`src/rtl/vga_timing_gen_if.sv`:
```
// Raster timing bundle between the timing generator and the video path.
// The generator drives coordinates, syncs and strobes; the consumer drives en.
interface vga_timing_gen_if;
   logic        en;
   logic [10:0] hc;
   logic [10:0] vc;
   logic        hsync;
   logic        vsync;
   logic        blank;
   logic        line_start;
   logic        frame_start;

   modport master (
      input  en,
      output hc, vc, hsync, vsync, blank, line_start, frame_start
   );

   modport slave (
      output en,
      input  hc, vc, hsync, vsync, blank, line_start, frame_start
   );
endinterface

```
`src/rtl/vga_timing_gen.sv`:
```
// VGA raster timing generator: pixel-enabled h/v counters with region FSMs.
// All outputs are decoded from next-state values so they align with hc/vc.
module vga_timing_gen #(
   parameter int H_ACTIVE = 1024,
   parameter int H_FP     = 24,
   parameter int H_SYNC   = 136,
   parameter int H_BP     = 160,
   parameter int V_ACTIVE = 768,
   parameter int V_FP     = 3,
   parameter int V_SYNC   = 6,
   parameter int V_BP     = 29,
   parameter int HS_POL   = 0,
   parameter int VS_POL   = 0
) (
   input logic              clk,
   input logic              rst,
   vga_timing_gen_if.master vif
);

   localparam int H_TOTAL = H_ACTIVE + H_FP + H_SYNC + H_BP;
   localparam int V_TOTAL = V_ACTIVE + V_FP + V_SYNC + V_BP;

   localparam logic [10:0] H_ACT_END  = 11'(H_ACTIVE - 1);
   localparam logic [10:0] H_FP_END   = 11'(H_ACTIVE + H_FP - 1);
   localparam logic [10:0] H_SYNC_END = 11'(H_ACTIVE + H_FP + H_SYNC - 1);
   localparam logic [10:0] H_LAST     = 11'(H_TOTAL - 1);

   localparam logic [10:0] V_ACT_END  = 11'(V_ACTIVE - 1);
   localparam logic [10:0] V_FP_END   = 11'(V_ACTIVE + V_FP - 1);
   localparam logic [10:0] V_SYNC_END = 11'(V_ACTIVE + V_FP + V_SYNC - 1);
   localparam logic [10:0] V_LAST     = 11'(V_TOTAL - 1);

   localparam logic HS_ON = 1'(HS_POL);
   localparam logic VS_ON = 1'(VS_POL);

   typedef enum logic [1:0] {
      H_ACT,
      H_FRONT,
      H_PULSE,
      H_BACK
   } h_state_e;

   typedef enum logic [1:0] {
      V_ACT,
      V_FRONT,
      V_PULSE,
      V_BACK
   } v_state_e;

   h_state_e    h_state_q, h_state_d;
   v_state_e    v_state_q, v_state_d;
   logic [10:0] hc_q, hc_d;
   logic [10:0] vc_q, vc_d;
   logic        hsync_q, hsync_d;
   logic        vsync_q, vsync_d;
   logic        blank_q, blank_d;
   logic        line_start_q, line_start_d;
   logic        frame_start_q, frame_start_d;
   logic        h_wrap;
   logic        v_wrap;

   assign h_wrap = (hc_q == H_LAST);
   assign v_wrap = (vc_q == V_LAST);

   // Next counters, region states and strobes; everything holds when en is low
   always_comb begin
      hc_d          = hc_q;
      vc_d          = vc_q;
      h_state_d     = h_state_q;
      v_state_d     = v_state_q;
      line_start_d  = 1'b0;
      frame_start_d = 1'b0;

      if (vif.en) begin
         hc_d = h_wrap ? 11'd0 : hc_q + 11'd1;

         unique case (h_state_q)
            H_ACT:   if (hc_q == H_ACT_END)  h_state_d = H_FRONT;
            H_FRONT: if (hc_q == H_FP_END)   h_state_d = H_PULSE;
            H_PULSE: if (hc_q == H_SYNC_END) h_state_d = H_BACK;
            H_BACK:  if (h_wrap)             h_state_d = H_ACT;
            default: h_state_d = H_ACT;
         endcase

         if (h_wrap) begin
            vc_d         = v_wrap ? 11'd0 : vc_q + 11'd1;
            line_start_d = 1'b1;
            frame_start_d = v_wrap;

            unique case (v_state_q)
               V_ACT:   if (vc_q == V_ACT_END)  v_state_d = V_FRONT;
               V_FRONT: if (vc_q == V_FP_END)   v_state_d = V_PULSE;
               V_PULSE: if (vc_q == V_SYNC_END) v_state_d = V_BACK;
               V_BACK:  if (v_wrap)             v_state_d = V_ACT;
               default: v_state_d = V_ACT;
            endcase
         end
      end
   end

   // Level outputs decoded from the next states so they match next hc/vc
   always_comb begin
      hsync_d = (h_state_d == H_PULSE) ? HS_ON : ~HS_ON;
      vsync_d = (v_state_d == V_PULSE) ? VS_ON : ~VS_ON;
      blank_d = ~((h_state_d == H_ACT) && (v_state_d == V_ACT));
   end

   // State and output registers with synchronous reset to the raster origin
   always_ff @(posedge clk) begin
      if (rst) begin
         hc_q          <= '0;
         vc_q          <= '0;
         h_state_q     <= H_ACT;
         v_state_q     <= V_ACT;
         hsync_q       <= ~HS_ON;
         vsync_q       <= ~VS_ON;
         blank_q       <= 1'b0;
         line_start_q  <= 1'b0;
         frame_start_q <= 1'b0;
      end else begin
         hc_q          <= hc_d;
         vc_q          <= vc_d;
         h_state_q     <= h_state_d;
         v_state_q     <= v_state_d;
         hsync_q       <= hsync_d;
         vsync_q       <= vsync_d;
         blank_q       <= blank_d;
         line_start_q  <= line_start_d;
         frame_start_q <= frame_start_d;
      end
   end

   assign vif.hc          = hc_q;
   assign vif.vc          = vc_q;
   assign vif.hsync       = hsync_q;
   assign vif.vsync       = vsync_q;
   assign vif.blank       = blank_q;
   assign vif.line_start  = line_start_q;
   assign vif.frame_start = frame_start_q;

endmodule

```
`src/flat_wrapper.sv`:
```
// flat-port wrapper written by rule: the top's interface ports become plain ports
module vga_timing_gen_flat 
#(
   parameter int H_ACTIVE = 1024,
   parameter int H_FP     = 24,
   parameter int H_SYNC   = 136,
   parameter int H_BP     = 160,
   parameter int V_ACTIVE = 768,
   parameter int V_FP     = 3,
   parameter int V_SYNC   = 6,
   parameter int V_BP     = 29,
   parameter int HS_POL   = 0,
   parameter int VS_POL   = 0
)
  (clk, rst, vif_en, vif_hc, vif_vc, vif_hsync, vif_vsync, vif_blank, vif_line_start, vif_frame_start);
  vga_timing_gen_if vif_i ();
  input logic clk;
  input logic rst;
  input wire logic [$bits(vif_i.en)-1:0] vif_en;
  output wire logic [$bits(vif_i.hc)-1:0] vif_hc;
  output wire logic [$bits(vif_i.vc)-1:0] vif_vc;
  output wire logic [$bits(vif_i.hsync)-1:0] vif_hsync;
  output wire logic [$bits(vif_i.vsync)-1:0] vif_vsync;
  output wire logic [$bits(vif_i.blank)-1:0] vif_blank;
  output wire logic [$bits(vif_i.line_start)-1:0] vif_line_start;
  output wire logic [$bits(vif_i.frame_start)-1:0] vif_frame_start;
  assign vif_i.en = vif_en;
  assign vif_hc = vif_i.hc;
  assign vif_vc = vif_i.vc;
  assign vif_hsync = vif_i.hsync;
  assign vif_vsync = vif_i.vsync;
  assign vif_blank = vif_i.blank;
  assign vif_line_start = vif_i.line_start;
  assign vif_frame_start = vif_i.frame_start;
  vga_timing_gen #(.H_ACTIVE(H_ACTIVE), .H_FP(H_FP), .H_SYNC(H_SYNC), .H_BP(H_BP), .V_ACTIVE(V_ACTIVE), .V_FP(V_FP), .V_SYNC(V_SYNC), .V_BP(V_BP), .HS_POL(HS_POL), .VS_POL(VS_POL)) u_core (.clk(clk), .rst(rst), .vif(vif_i));
endmodule
```
`config.mk`:
```
export PLATFORM = ihp-sg13g2
export DESIGN_NAME = vga_timing_gen_flat
export DESIGN_NICKNAME = d
export VERILOG_FILES = /design/src/rtl/vga_timing_gen_if.sv /design/src/rtl/vga_timing_gen.sv /design/src/flat_wrapper.sv
export SDC_FILE = /design/constraint.sdc
export NUM_CORES = 1
export LEC_CHECK = 0
export BUFFER_PORTS_ARGS = -buffer_cell sg13g2_buf_4
export CORE_ASPECT_RATIO = 0.9
export CORE_UTILIZATION = 40
export CTS_BUF_LIST = sg13g2_buf_2
export CTS_CLUSTER_DIAMETER = 50
export DETAILED_ROUTE_END_ITERATION = 10
export GPL_ROUTABILITY_DRIVEN = 0
export PLACE_DENSITY = 0.7
export SETUP_SLACK_MARGIN = 0.3
export SLEW_MARGIN = 0
export SYNTH_ARGS = -nofsm -noshare
export SYNTH_HDL_FRONTEND = slang
export SYNTH_SLANG_ARGS = --single-unit
```
`constraint.sdc`:
```
create_clock -name clk -period 4.15 [get_ports clk]
set_input_delay 0.6225 -clock clk [delete_from_list [all_inputs] [get_ports clk]]
set_output_delay 0.6225 -clock clk [all_outputs]
set_load 0.02 [all_outputs]
```
After elaboration in Yosys (flattened, before gate mapping) --
Cells that the tools add are included.
Operators by class: add/subtract/negate cells 2, eq/ne operators 16, muxes and demuxes 18, bitwise logic cells 3, reductions and logical operators 8
Operators by type and width (number):
- 11-bit by 10-bit == test with 1-bit output, second input constant | 5
- 11-bit == test, second input constant | 3
- 11-bit by 1-bit adder with 11-bit output, second input constant | 2
- 11-bit 2-to-1 mux | 2
- 2-bit 2-to-1 mux | 11
- 2-bit case mux with 4 select lines | 2
- 2-bit == test, second input constant | 6
- 2-bit logical NOT | 4
- 2-bit by 1-bit == test with 1-bit output, second input constant | 2
- 1-bit 2-to-1 mux | 3
- 1-bit NOT | 3
- 3-bit OR reduction | 1
- 2-bit AND reduction | 1
- 2-bit OR reduction | 1
- 1-bit logical AND | 1
Word-level totals: flip-flop bits (word level) 31, input port bits 3, logic and storage cells 56

Longest topological paths before layout --
Gate-level depths: netlist of run 1.
depth in word-level cells 8, mapped depth 8

Worst setup path before layout of run 1 --
OpenSTA, ideal clock, no wires.
path kind input port to flip-flop, start in vif_en, end reg u_core.vc_q[10] (netlist: u_core.vif.vc[10]), library setup time 0.122 ns, arrival 1.668 ns, data required time 4.028 ns, path slack 2.359 ns, stages 7, buffers on the path 1, path through and4_1 -> buf_8 -> nand4_1 -> nor3_2 -> nand4_1 -> xor2_1 -> nor2_1
On the way: word-level cells in the longest chain between the ends 1
Ends and longest elaborated chain:
- start, declared | RTL line flat_wrapper.sv:19 | input wire logic [$bits(vif_i.en)-1:0] vif_en;
- 2-bit AND reduction (no source line)
- end signal, assigned | RTL line vga_timing_gen.sv:122 | vc_q <= vc_d;
- end, declared | RTL line vga_timing_gen.sv:53 | logic [10:0] vc_q, vc_d;
No other way between the ends. A chain may end at the register's enable or synchronous reset.

Worst setup path after layout of run 1 --
start in vif_en, end reg u_core.vc_q[2] (netlist: u_core.vif.vc[2])
Same word-level chain as after synthesis.

==> results.yml, run 1 <==
outcome:
  outcome: "finished clean"
timing:
  slew_headroom_pct: 85.4
  max_freq_ghz: 0.541
  skew_ns: 0.0160
  finalHoldViolCount: 0
  worstMarginPinSlew_ns: 0.365
  finalCriticalPeriod_ns: 1.85
  rsz0062_at_grt: "false"
  hold_slack_ns: 0.361
  tns_ns: 0
  setup_viol: 0
  final_max_slew_viol_count: 0
  drv_fanout: 0
  period_share_pct: 44.5
clock_network:
  cts.sinks: 31
  cts.repair.resized: 0
  ctsHoldBuffers: 0
  cts_made_buffers: 9
  cts_tree: "built"
  cts_root_buf: "buf_2"
  clk_latency_ns: 0.25
  cts.path.max_buffers: 2
  cts.clk_slew.worst_paths_ns: 0.05
  htree_levels: 3
  post-cts-setup-buffer-count: 0
place:
  placed_cell_area_um2: 3480
  dp_hpwl_mm: 3.85
  io_buffer_count: 29
power_and_ir_drop:
  power_frac_comb_pct: 2.5
  seqPwrFrac_pct: 76.3
  swShare_pct: 14.9
  peakVddDrop_mv: 1.47
  power_density_nw_per_um2: 148
  power_frac_clock_pct: 21.2
  p_leak_nw: 210
  p_int_mw: 0.449
  switchingPower_mw: 0.0790
final_layout:
  drive_gt1_share_pct: 16.5
  final_nets: 240
  nFillCells: 390
  seqCellArea_um2: 1520
  design_area_um2: 3570
  syn_to_final_growth_pct: 24.2
  multi_input_area_um2: 1270
  antenna_cells: 0
route:
  wl_per_cell_um: 20.9
  dr_wl_metal3_mm: 2.22
  drt_iter0_markers: 81
  antenna_left: 0
  vias_per_cell: 5.49
  first_pass_iters: 4
  wl_mm: 4.93
  dr_total_vias: 1296
  metal4_length_um: 56
  wl_metal2_mm: 2.66
  drc: 0
floorplan:
  rows: 20
  core-area_um2: 6710
  tapCellCount: 0
  die_y_um: 115
  io_pins: 30
  fp.dieW_um: 124
  initial_utilization_pct: 42.8
  dieArea_um2: 14300
min_path:
  hold_depth: 2
  hold_end: "u_core.vif.hc[2]$_SDFFE_PP0P_"
  hp-start: "u_core.vif.hc[2]$_SDFFE_PP0P_"
  hp-class: "reg -> reg"
grt:
  antenna_found_initial: 0
  track_usage_pct: 5.04
  grt_pass1_vias: 1332
  grt_pass1_wl_mm: 7.95
  grt-ovfl-total: 0
  grt_max_degree: 9
yosys:
  seq_area_frac_synth_pct: 52.9
  yosys.area.top_type: "dfrbpq_1"
  synthTopCellsByArea: "dfrbpq_1 53%, nor2_1 7.6%, xor2_1 5.6%"
  synth.distinct_cells: 24
  synth_cells: 169
  synth.top_cell.area_share_pct: 52.9
  synth_warnings: 1
  synth.avg_cell_area_um2: 17.0
  syn_area_um2: 2870
  ys_ff_latch: 31
setup_path:
  reg2reg_slack_ns: 2.49
  cpMostUsedCell: "nor2_1"
  cp-end-kind: "flip-flop"
  crit_fanout: 7
  worst_ep_required_time_ns: 4.27
  cp_slowest_cell: "nand4_1"
  cp_slowest_stage_delay_ns: 0.37
  crit_type: "in -> reg"
  r2r_cells: 6
  crit_chain: "buf_4 > and4_1 > nand4_1 > nor2_1 > nand3_1 > xor2_1 > nor2_1"
  r2r-start: "u_core.vif.hc[1]$_SDFFE_PP0P_"
  timing.rr.end: "u_core.vif.vc[2]$_SDFFE_PP0P_"
  arrival_ns: 1.97
  crit_path_start_kind: "input pin"
job:
  maxCapViolCount: 0
-- cell families after synthesis --
group | synth area share [%]
compound gates | 4.61
simple gates | 28.9
flops | 52.9
buf+inv | 2.78
xor+xnor | 10.6
other cells | 0.253
-- state kept, by name, indices dropped and copies added, names as in the netlist --
register	cells
u_core.vif.blank	1
u_core.vif.frame_start	1
u_core.vif.hc	11
u_core.vif.vc	11
u_core.vif.hsync	1
u_core.vif.vsync	1
u_core.v_state_q	2
u_core.vif.line_start	1
u_core.h_state_q	2
-- power groups by stage --
stage / clock network, mW / registers [mW] / logic, mW
floorplan: 0 / 0.410 / 0.00707
global placement: 0 / 0.409 / 0.0129
detailed placement: 0 / 0.409 / 0.0130
CTS: 0.116 / 0.403 / 0.0130
global route: 0.128 / 0.402 / 0.0149
finish: 0.112 / 0.403 / 0.0132
-- synthesized netlist by cell type --
cell type	instances
o21ai_1	5
nand3b_1	1
nand2_1	11
nand3_1	11
nor3_1	7
dfrbpq_1	31
and3_1	3
a21oi_1	6
xnor2_1	10
inv_1	5
xor2_1	11
buf_8	1
and4_1	4
nand2b_1	3
buf_1	4
tiehi	1
and2_1	4
nand4_1	9
or4_1	1
nor4_1	2
nor2_1	30
nor3_2	1
a22oi_1	3
nor2b_1	5
-- final cells by class --
type / instances / share of cell area [%]
Clock buffer: 9 / 2.29
Clock inverter: 1 / 0.153
Inverter: 5 / 0.763
Multi-Input combinational cell: 127 / 35.5
Sequential cell: 31 / 42.6
Tie cell: 31 / 6.31
Timing Repair Buffer: 32 / 12.4
-- per-stage QoR --
step / power, mW / setup WS [ns] / utilization [%] / cells
floorplan: 0.417 / 2.36 / - / 199
global placement: 0.422 / 2.10 / 51.8 / 226
detailed placement: 0.422 / 2.06 / 51.8 / 226
CTS: 0.532 / 2.32 / 53.1 / 236
global route: 0.546 / 2.18 / 53.1 / 236
finish: 0.528 / 2.30 / 53.1 / 236
-- worst max-delay path by stage --
stage / start / to / slack [ns] / depth (start not counted)
3_5_place_dp: vif_en / u_core.vif.vc[2]$_SDFFE_PP0P_ / 2.06 / 7
6_report: vif_en / u_core.vif.vc[2]$_SDFFE_PP0P_ / 2.30 / 7
3_3_place_gp: vif_en / u_core.vif.vc[2]$_SDFFE_PP0P_ / 2.10 / 7
2_1_floorplan: vif_en / u_core.vif.vc[10]$_SDFFE_PP0P_ / 2.36 / 7
4_1_cts: vif_en / u_core.vif.vc[2]$_SDFFE_PP0P_ / 2.32 / 7
5_1_grt: vif_en / u_core.vif.vc[2]$_SDFFE_PP0P_ / 2.18 / 7
-- cells in the final DEF, fill, tap and decap left out, drive strengths merged --
master  netlist  final
or4           1      1
inv           5      6
nand4         9      9
nor3          8      8
and2          4      4
xnor2        10     10
nand2        11     11
nor2         30     30
nor2b         5      5
tiehi         1     31
nand2b        3      3
a22oi         3      3
nand3b        1      1
dfrbpq       31     31
xor2         11     11
nand3        11     11
and3          3      3
buf           5     41
and4          4      4
a21oi         6      6
nor4          2      2
o21ai         5      5
-- layer usage --
metal | vias to the layer above | track usage, % | part of all wire [%]
Metal1 | 704 | - | -
Metal2 | 580 | 12.6 | 54
Metal3 | 12 | 8.12 | 45
Metal4 | 0 | 0 | 1.1
Metal5 | - | 0 | 0
-- critical path, delay by kind of cell --
| kind | cells | cell delay (ns) |
|---|---|---|
| xor gates and xnor gates | 1 | 0.12 |
| and+or+nand+nor | 5 | 1.17 |
| buffers and inverters | 1 | 0.07 |
Power figures use the tool's default switching activity.
==> run 2, diff against run 1 <==
==> constraint.sdc (replaced) <==
create_clock -name clk -period 1.7 [get_ports clk]
set_input_delay 0.255 -clock clk [delete_from_list [all_inputs] [get_ports clk]]
set_output_delay 0.255 -clock clk [all_outputs]
set_load 0.02 [all_outputs]
==> run 2 against run 1 <==
Clock skew is 0.0041 ns lower. Global-route usage is 0.14 points higher. Worst setup slack worse by 1.9 ns. Wire length is 2.1% higher. Critical endpoint is now u_core.vif.vc[10]$_SDFFE_PP0P_.
==> results.yml, run 2 (synthesized netlist as in run 1, its figures left out) <==
outcome:
  outcome: "finished clean"
floorplan:
  rows: 20
  die_y_um: 115
  io_pins: 30
  core-area_um2: 6710
  tapCellCount: 0
  fp.dieW_um: 124
  dieArea_um2: 14300
  initial_utilization_pct: 42.8
clock_network:
  ctsHoldBuffers: 0
  cts_made_buffers: 9
  cts.sinks: 31
  cts.path.max_buffers: 2
  clk_latency_ns: 0.25
  cts_tree: "built"
  htree_levels: 3
  cts.clk_slew.worst_paths_ns: 0.06
  cts_root_buf: "buf_2"
min_path:
  hp-class: "in -> reg"
  hold_depth: 2
  hp-start: "rst"
  hold_end: "u_core.vif.hc[4]$_SDFFE_PP0P_"
setup_path:
  r2r_cells: 7
  arrival_ns: 1.42
  worst_ep_required_time_ns: 1.83
  crit_chain: "and4_1 > nand4_1 > buf_2 > nor3_2 > nand4_1 > xor2_1 > nor2_1"
  cp-end-kind: "flip-flop"
  crit_path_start_kind: "flip-flop"
  cpMostUsedCell: "nand4_1"
  crit_fanout: 6
  worst-path-buf-inv: 1
  r2r-start: "u_core.vif.hc[2]$_SDFFE_PP0P_"
  timing.rr.end: "u_core.vif.vc[10]$_SDFFE_PP0P_"
  crit_type: "reg -> reg"
  cp_slowest_cell: "dfrbpq_2"
  cp_slowest_stage_delay_ns: 0.21
  path_delay_family: "simple AND/OR/NAND/NOR gates"
  reg2reg_slack_ns: 0.41
timing:
  rsz0062_at_grt: "false"
  skew_ns: 0.0119
  setup_viol: 0
  period_share_pct: 75.9
  max_freq_ghz: 0.775
  hold_slack_ns: 0.150
  final.setup.worst_slack_ns: 0.410
  slew_headroom_pct: 91.5
  finalHoldViolCount: 0
  final_max_slew_viol_count: 0
  drv_fanout: 0
  finalCriticalPeriod_ns: 1.29
  tns_ns: 0
  worstMarginPinSlew_ns: 0.214
power_and_ir_drop:
  power_frac_clock_pct: 25.5
  peakVddDrop_mv: 2.79
  design_power_total_mw: 1.37
  p_leak_nw: 204
  power_frac_comb_pct: 2.5
  swShare_pct: 14.8
  switchingPower_mw: 0.202
  power_density_nw_per_um2: 368
  p_int_mw: 1.17
  seqPwrFrac_pct: 71.9
place:
  dp_cells: 230
  io_buffer_count: 29
  dp_hpwl_mm: 3.85
  place_ws_ns: 0.257
route:
  drc: 0
  vias_per_cell: 5.31
  dr_total_vias: 1338
  first_pass_iters: 4
  drt_iter0_markers: 49
  antenna_left: 0
  wl_per_cell_um: 20.0
  wl_mm: 5.04
final_layout:
  layout_commonest_cell: "tiehi"
  final_cell_mix: "31 x tiehi, 30 x nor2_1, 30 x buf_4"
  final_nets: 250
  syn_to_final_growth_pct: 29.6
  antenna_cells: 0
  final_cells: 252
  drive_gt1_share_pct: 21.0
grt:
  antenna_found_initial: 0
  track_usage_pct: 5.18
  grt_max_degree: 9
  grt-ovfl-total: 0
  grt_pass1_wl_mm: 8.23
  grt_pass1_vias: 1388
job:
  maxCapViolCount: 0
## run 2: what timing repair did
action                                  4_1_cts  5_1_grt
gates resized for setup                       0        5
setup buffers                                 0        6
pin swaps                                     1        2
endpoints found under the setup margin        1       14
## run 2: power by group through the flow
stage	Combinational, mW	Clock, mW	Sequential [mW]
global placement	0.0319	0	1.00
floorplan	0.0173	0	1.00
CTS	0.0320	0.360	0.984
finish	0.0348	0.349	0.984
global route	0.0398	0.392	0.983
detailed placement	0.0319	0	1.00
## run 2: per-stage QoR
step / area [um2] / utilization [%]
6_report: 3720 / 55.5
5_1_grt: 3720 / 55.5
4_1_cts: 3650 / 54.4
3_5_place_dp: 3510 / 52.3
3_3_place_gp: 3510 / 52.3
2_1_floorplan: 3090 / -
## run 2: worst max path at each step
stage	start	to	cells past startpoint
6_report	u_core.vif.hc[2]$_SDFFE_PP0P_	u_core.vif.vc[10]$_SDFFE_PP0P_	7
2_1_floorplan	u_core.vif.hc[2]$_SDFFE_PP0P_	u_core.vif.vc[7]$_SDFFE_PP0P_	7
4_1_cts	u_core.vif.hc[6]$_SDFFE_PP0P_	u_core.vif.vc[10]$_SDFFE_PP0P_	6
3_3_place_gp	vif_en	u_core.vif.hc[10]$_SDFFE_PP0P_	8
3_5_place_dp	vif_en	u_core.vif.hc[10]$_SDFFE_PP0P_	8
5_1_grt	u_core.vif.hc[1]$_SDFFE_PP0P_	u_core.vif.vc[10]$_SDFFE_PP0P_	7
## run 2: final cells by class
cell class	count	area [um2]
multi-input combinational	127	1280
inverter	5	27.2
sequential	31	1520
clock buffer	15	136
clock inverter	1	5.44
tie	31	225
fill	377	2990
timing repair buffer	42	526
## run 2: routing by layer
layer	routed length, um	vias up	global-route usage [%]
Metal1	-	729	-
Metal2	2780	581	13.6
Metal3	2160	28	7.80
Metal4	92	0	0
Metal5	0	-	0
==> run 3, diff against run 2 <==
==> constraint.sdc (replaced) <==
create_clock -name clk -period 1.3 [get_ports clk]
set_input_delay 0.195 -clock clk [delete_from_list [all_inputs] [get_ports clk]]
set_output_delay 0.195 -clock clk [all_outputs]
set_load 0.02 [all_outputs]
==> run 3 against run 2 <==
Critical path depth is the same. Wire length grew 9.4%. Utilization is 5.4 points higher. Largest cell class unchanged. Highest routed layer unchanged. Clock skew grew 0.00079 ns.
==> results.yml, run 3 (synthesized netlist as in run 1, its figures left out) <==
floorplan:
  tapCellCount: 0
  dieArea_um2: 14300
  die_y_um: 115
  initial_utilization_pct: 42.8
  io_pins: 30
  core-area_um2: 6710
  rows: 20
  fp.dieW_um: 124
setup_path:
  cp_slowest_cell: "and4_2"
  crit_chain: "and4_1 > buf_2 > and4_2 > buf_1 > nand4_1 > xor2_1 > nor2_2"
  crit_path_start_kind: "flip-flop"
  cp-end-kind: "flip-flop"
  crit_fanout: 6
  crit_type: "reg -> reg"
  cp_slowest_stage_delay_ns: 0.24
  worst_ep_required_time_ns: 1.41
  arrival_ns: 1.36
timing:
  worstMarginPinSlew_ns: 0.216
  skew_ns: 0.0127
  period_share_pct: 95.8
  finalHoldViolCount: 0
  hold_slack_ns: 0.112
  drv_fanout: 0
  setup_viol: 0
  final_max_slew_viol_count: 0
  max_freq_ghz: 0.803
  finalCriticalPeriod_ns: 1.25
  slew_headroom_pct: 91.4
  rsz0062_at_grt: "true"
grt:
  track_usage_pct: 5.45
  grt_pass1_vias: 1474
  antenna_found_initial: 0
  grt_pass1_wl_mm: 8.83
  grt_max_degree: 9
  grt-ovfl-total: 0
final_layout:
  final_nets: 283
  drive_gt1_share_pct: 30.2
  multi_input_area_um2: 1380
  fin_util_pct: 60.9
  syn_to_final_growth_pct: 42.3
  seqCellArea_um2: 1530
  design_area_um2: 4090
  nFillCells: 382
  final_cell_mix: "34 x buf_1, 31 x tiehi, 30 x buf_4"
  antenna_cells: 0
  layout_commonest_cell: "buf_1"
route:
  drt_iter0_markers: 44
  first_pass_iters: 4
  wl_per_cell_um: 19.3
  drc: 0
  dr_wl_metal3_mm: 2.26
  wl_metal2_mm: 3.12
  antenna_left: 0
  dr_total_vias: 1450
  vias_per_cell: 5.09
  wl_mm: 5.51
  metal4_length_um: 134
clock_network:
  htree_levels: 3
  clk_latency_ns: 0.24
  cts.path.max_buffers: 2
  cts.clk_slew.worst_paths_ns: 0.06
  cts.sinks: 31
  cts_tree: "built"
  cts_made_buffers: 9
  cts_root_buf: "buf_2"
power_and_ir_drop:
  p_leak_nw: 181
  power_frac_clock_pct: 25.1
  peakVddDrop_mv: 3.08
  switchingPower_mw: 0.257
  seqPwrFrac_pct: 72.1
  power_density_nw_per_um2: 437
  p_int_mw: 1.53
  power_frac_comb_pct: 2.8
  swShare_pct: 14.4
place:
  placed_cell_area_um2: 3700
  dp_hpwl_mm: 4.06
  io_buffer_count: 29
outcome:
  outcome: "finished clean"
job:
  maxCapViolCount: 0
min_path:
  hp-class: "in -> reg"
==> run 3: cell types whose count changed in the layout (fill, tap and decap cells not counted), moves of 5 or more <==
cell / before / now
nand2_1: 11 / 6
nor2_1: 30 / 23
buf_2: 17 / 26
nand2_2: 0 / 5
buf_1: 10 / 34
nor2_2: 0 / 7
==> run 3: timing repair <==
item / 4_1_cts / 5_1_grt
setup buffers: 7 / 10
cloned: 0 / 0
setup endpoints to repair: 25 / 26
pin swaps: 12 / 15
gates resized for setup: 15 / 16
hold endpoints to repair: 0 / 0
hold buffers: 0 / 0
==> run 3: per-layer routing <==
layer   share of wire (%)  global-route usage, %  up-vias
Metal5                  0                      0        -
Metal4                2.4                 0.0322        0
Metal1                  -                      -      796
Metal3                 41                   8.12       26
Metal2                 57                   14.4      628
==> run 3: worst max-delay path, delay by kind of cell, from the launching register on <==
kind | cells | cell delay [ns]
AND/OR/NAND/NOR | 4 | 0.59
buffers and inverters | 2 | 0.21
flip-flops | 1 | 0.19
XOR/XNOR | 1 | 0.13
==> run 3: worst paths after layout <==
path / end / cells past startpoint / from / slack, ns
min reg2reg: u_core.vif.vc[10]$_SDFFE_PP0P_ / 2 / u_core.vif.vc[10]$_SDFFE_PP0P_ / 0.37
min: u_core.vif.vc[7]$_SDFFE_PP0P_ / 2 / rst / 0.11
max: u_core.vif.hc[9]$_SDFFE_PP0P_ / 7 / u_core.vif.hc[0]$_SDFFE_PP0P_ / 0.05
max reg2reg: u_core.vif.hc[9]$_SDFFE_PP0P_ / 7 / u_core.vif.hc[0]$_SDFFE_PP0P_ / 0.05
==> run 3: stage by stage <==
stage / power [mW] / instances / worst slack (ns) / setup TNS [ns]
final: 1.78 / 285 / 0.0542 / 0
after global routing: 1.85 / 285 / -0.0468 / -0.198
after CTS: 1.80 / 275 / 0.0584 / 0
after detailed placement: 1.35 / 252 / -0.0480 / -0.179
after global placement: 1.35 / 252 / -0.0214 / -0.0371
after floorplan: 1.33 / 199 / -0.0849 / -0.433
==> run 3: area by class of cell <==
cell class	count	share of cell area, %
multi-input cells	127	33.8
clock inverters	1	0.133
inverters	5	0.666
tie cells	31	5.51
repair buffers	75	19.1
flip-flops and latches	31	37.4
clock buffers	15	3.33
==> run 3: power groups by stage <==
| stage | clock network (mW) | logic (mW) | registers, mW |
|---|---|---|---|
| after floorplan | 0 | 0.0226 | 1.31 |
| after global placement | 0 | 0.0475 | 1.31 |
| after detailed placement | 0 | 0.0481 | 1.31 |
| after CTS | 0.463 | 0.0484 | 1.28 |
| after global routing | 0.507 | 0.0560 | 1.28 |
| final | 0.448 | 0.0501 | 1.29 |
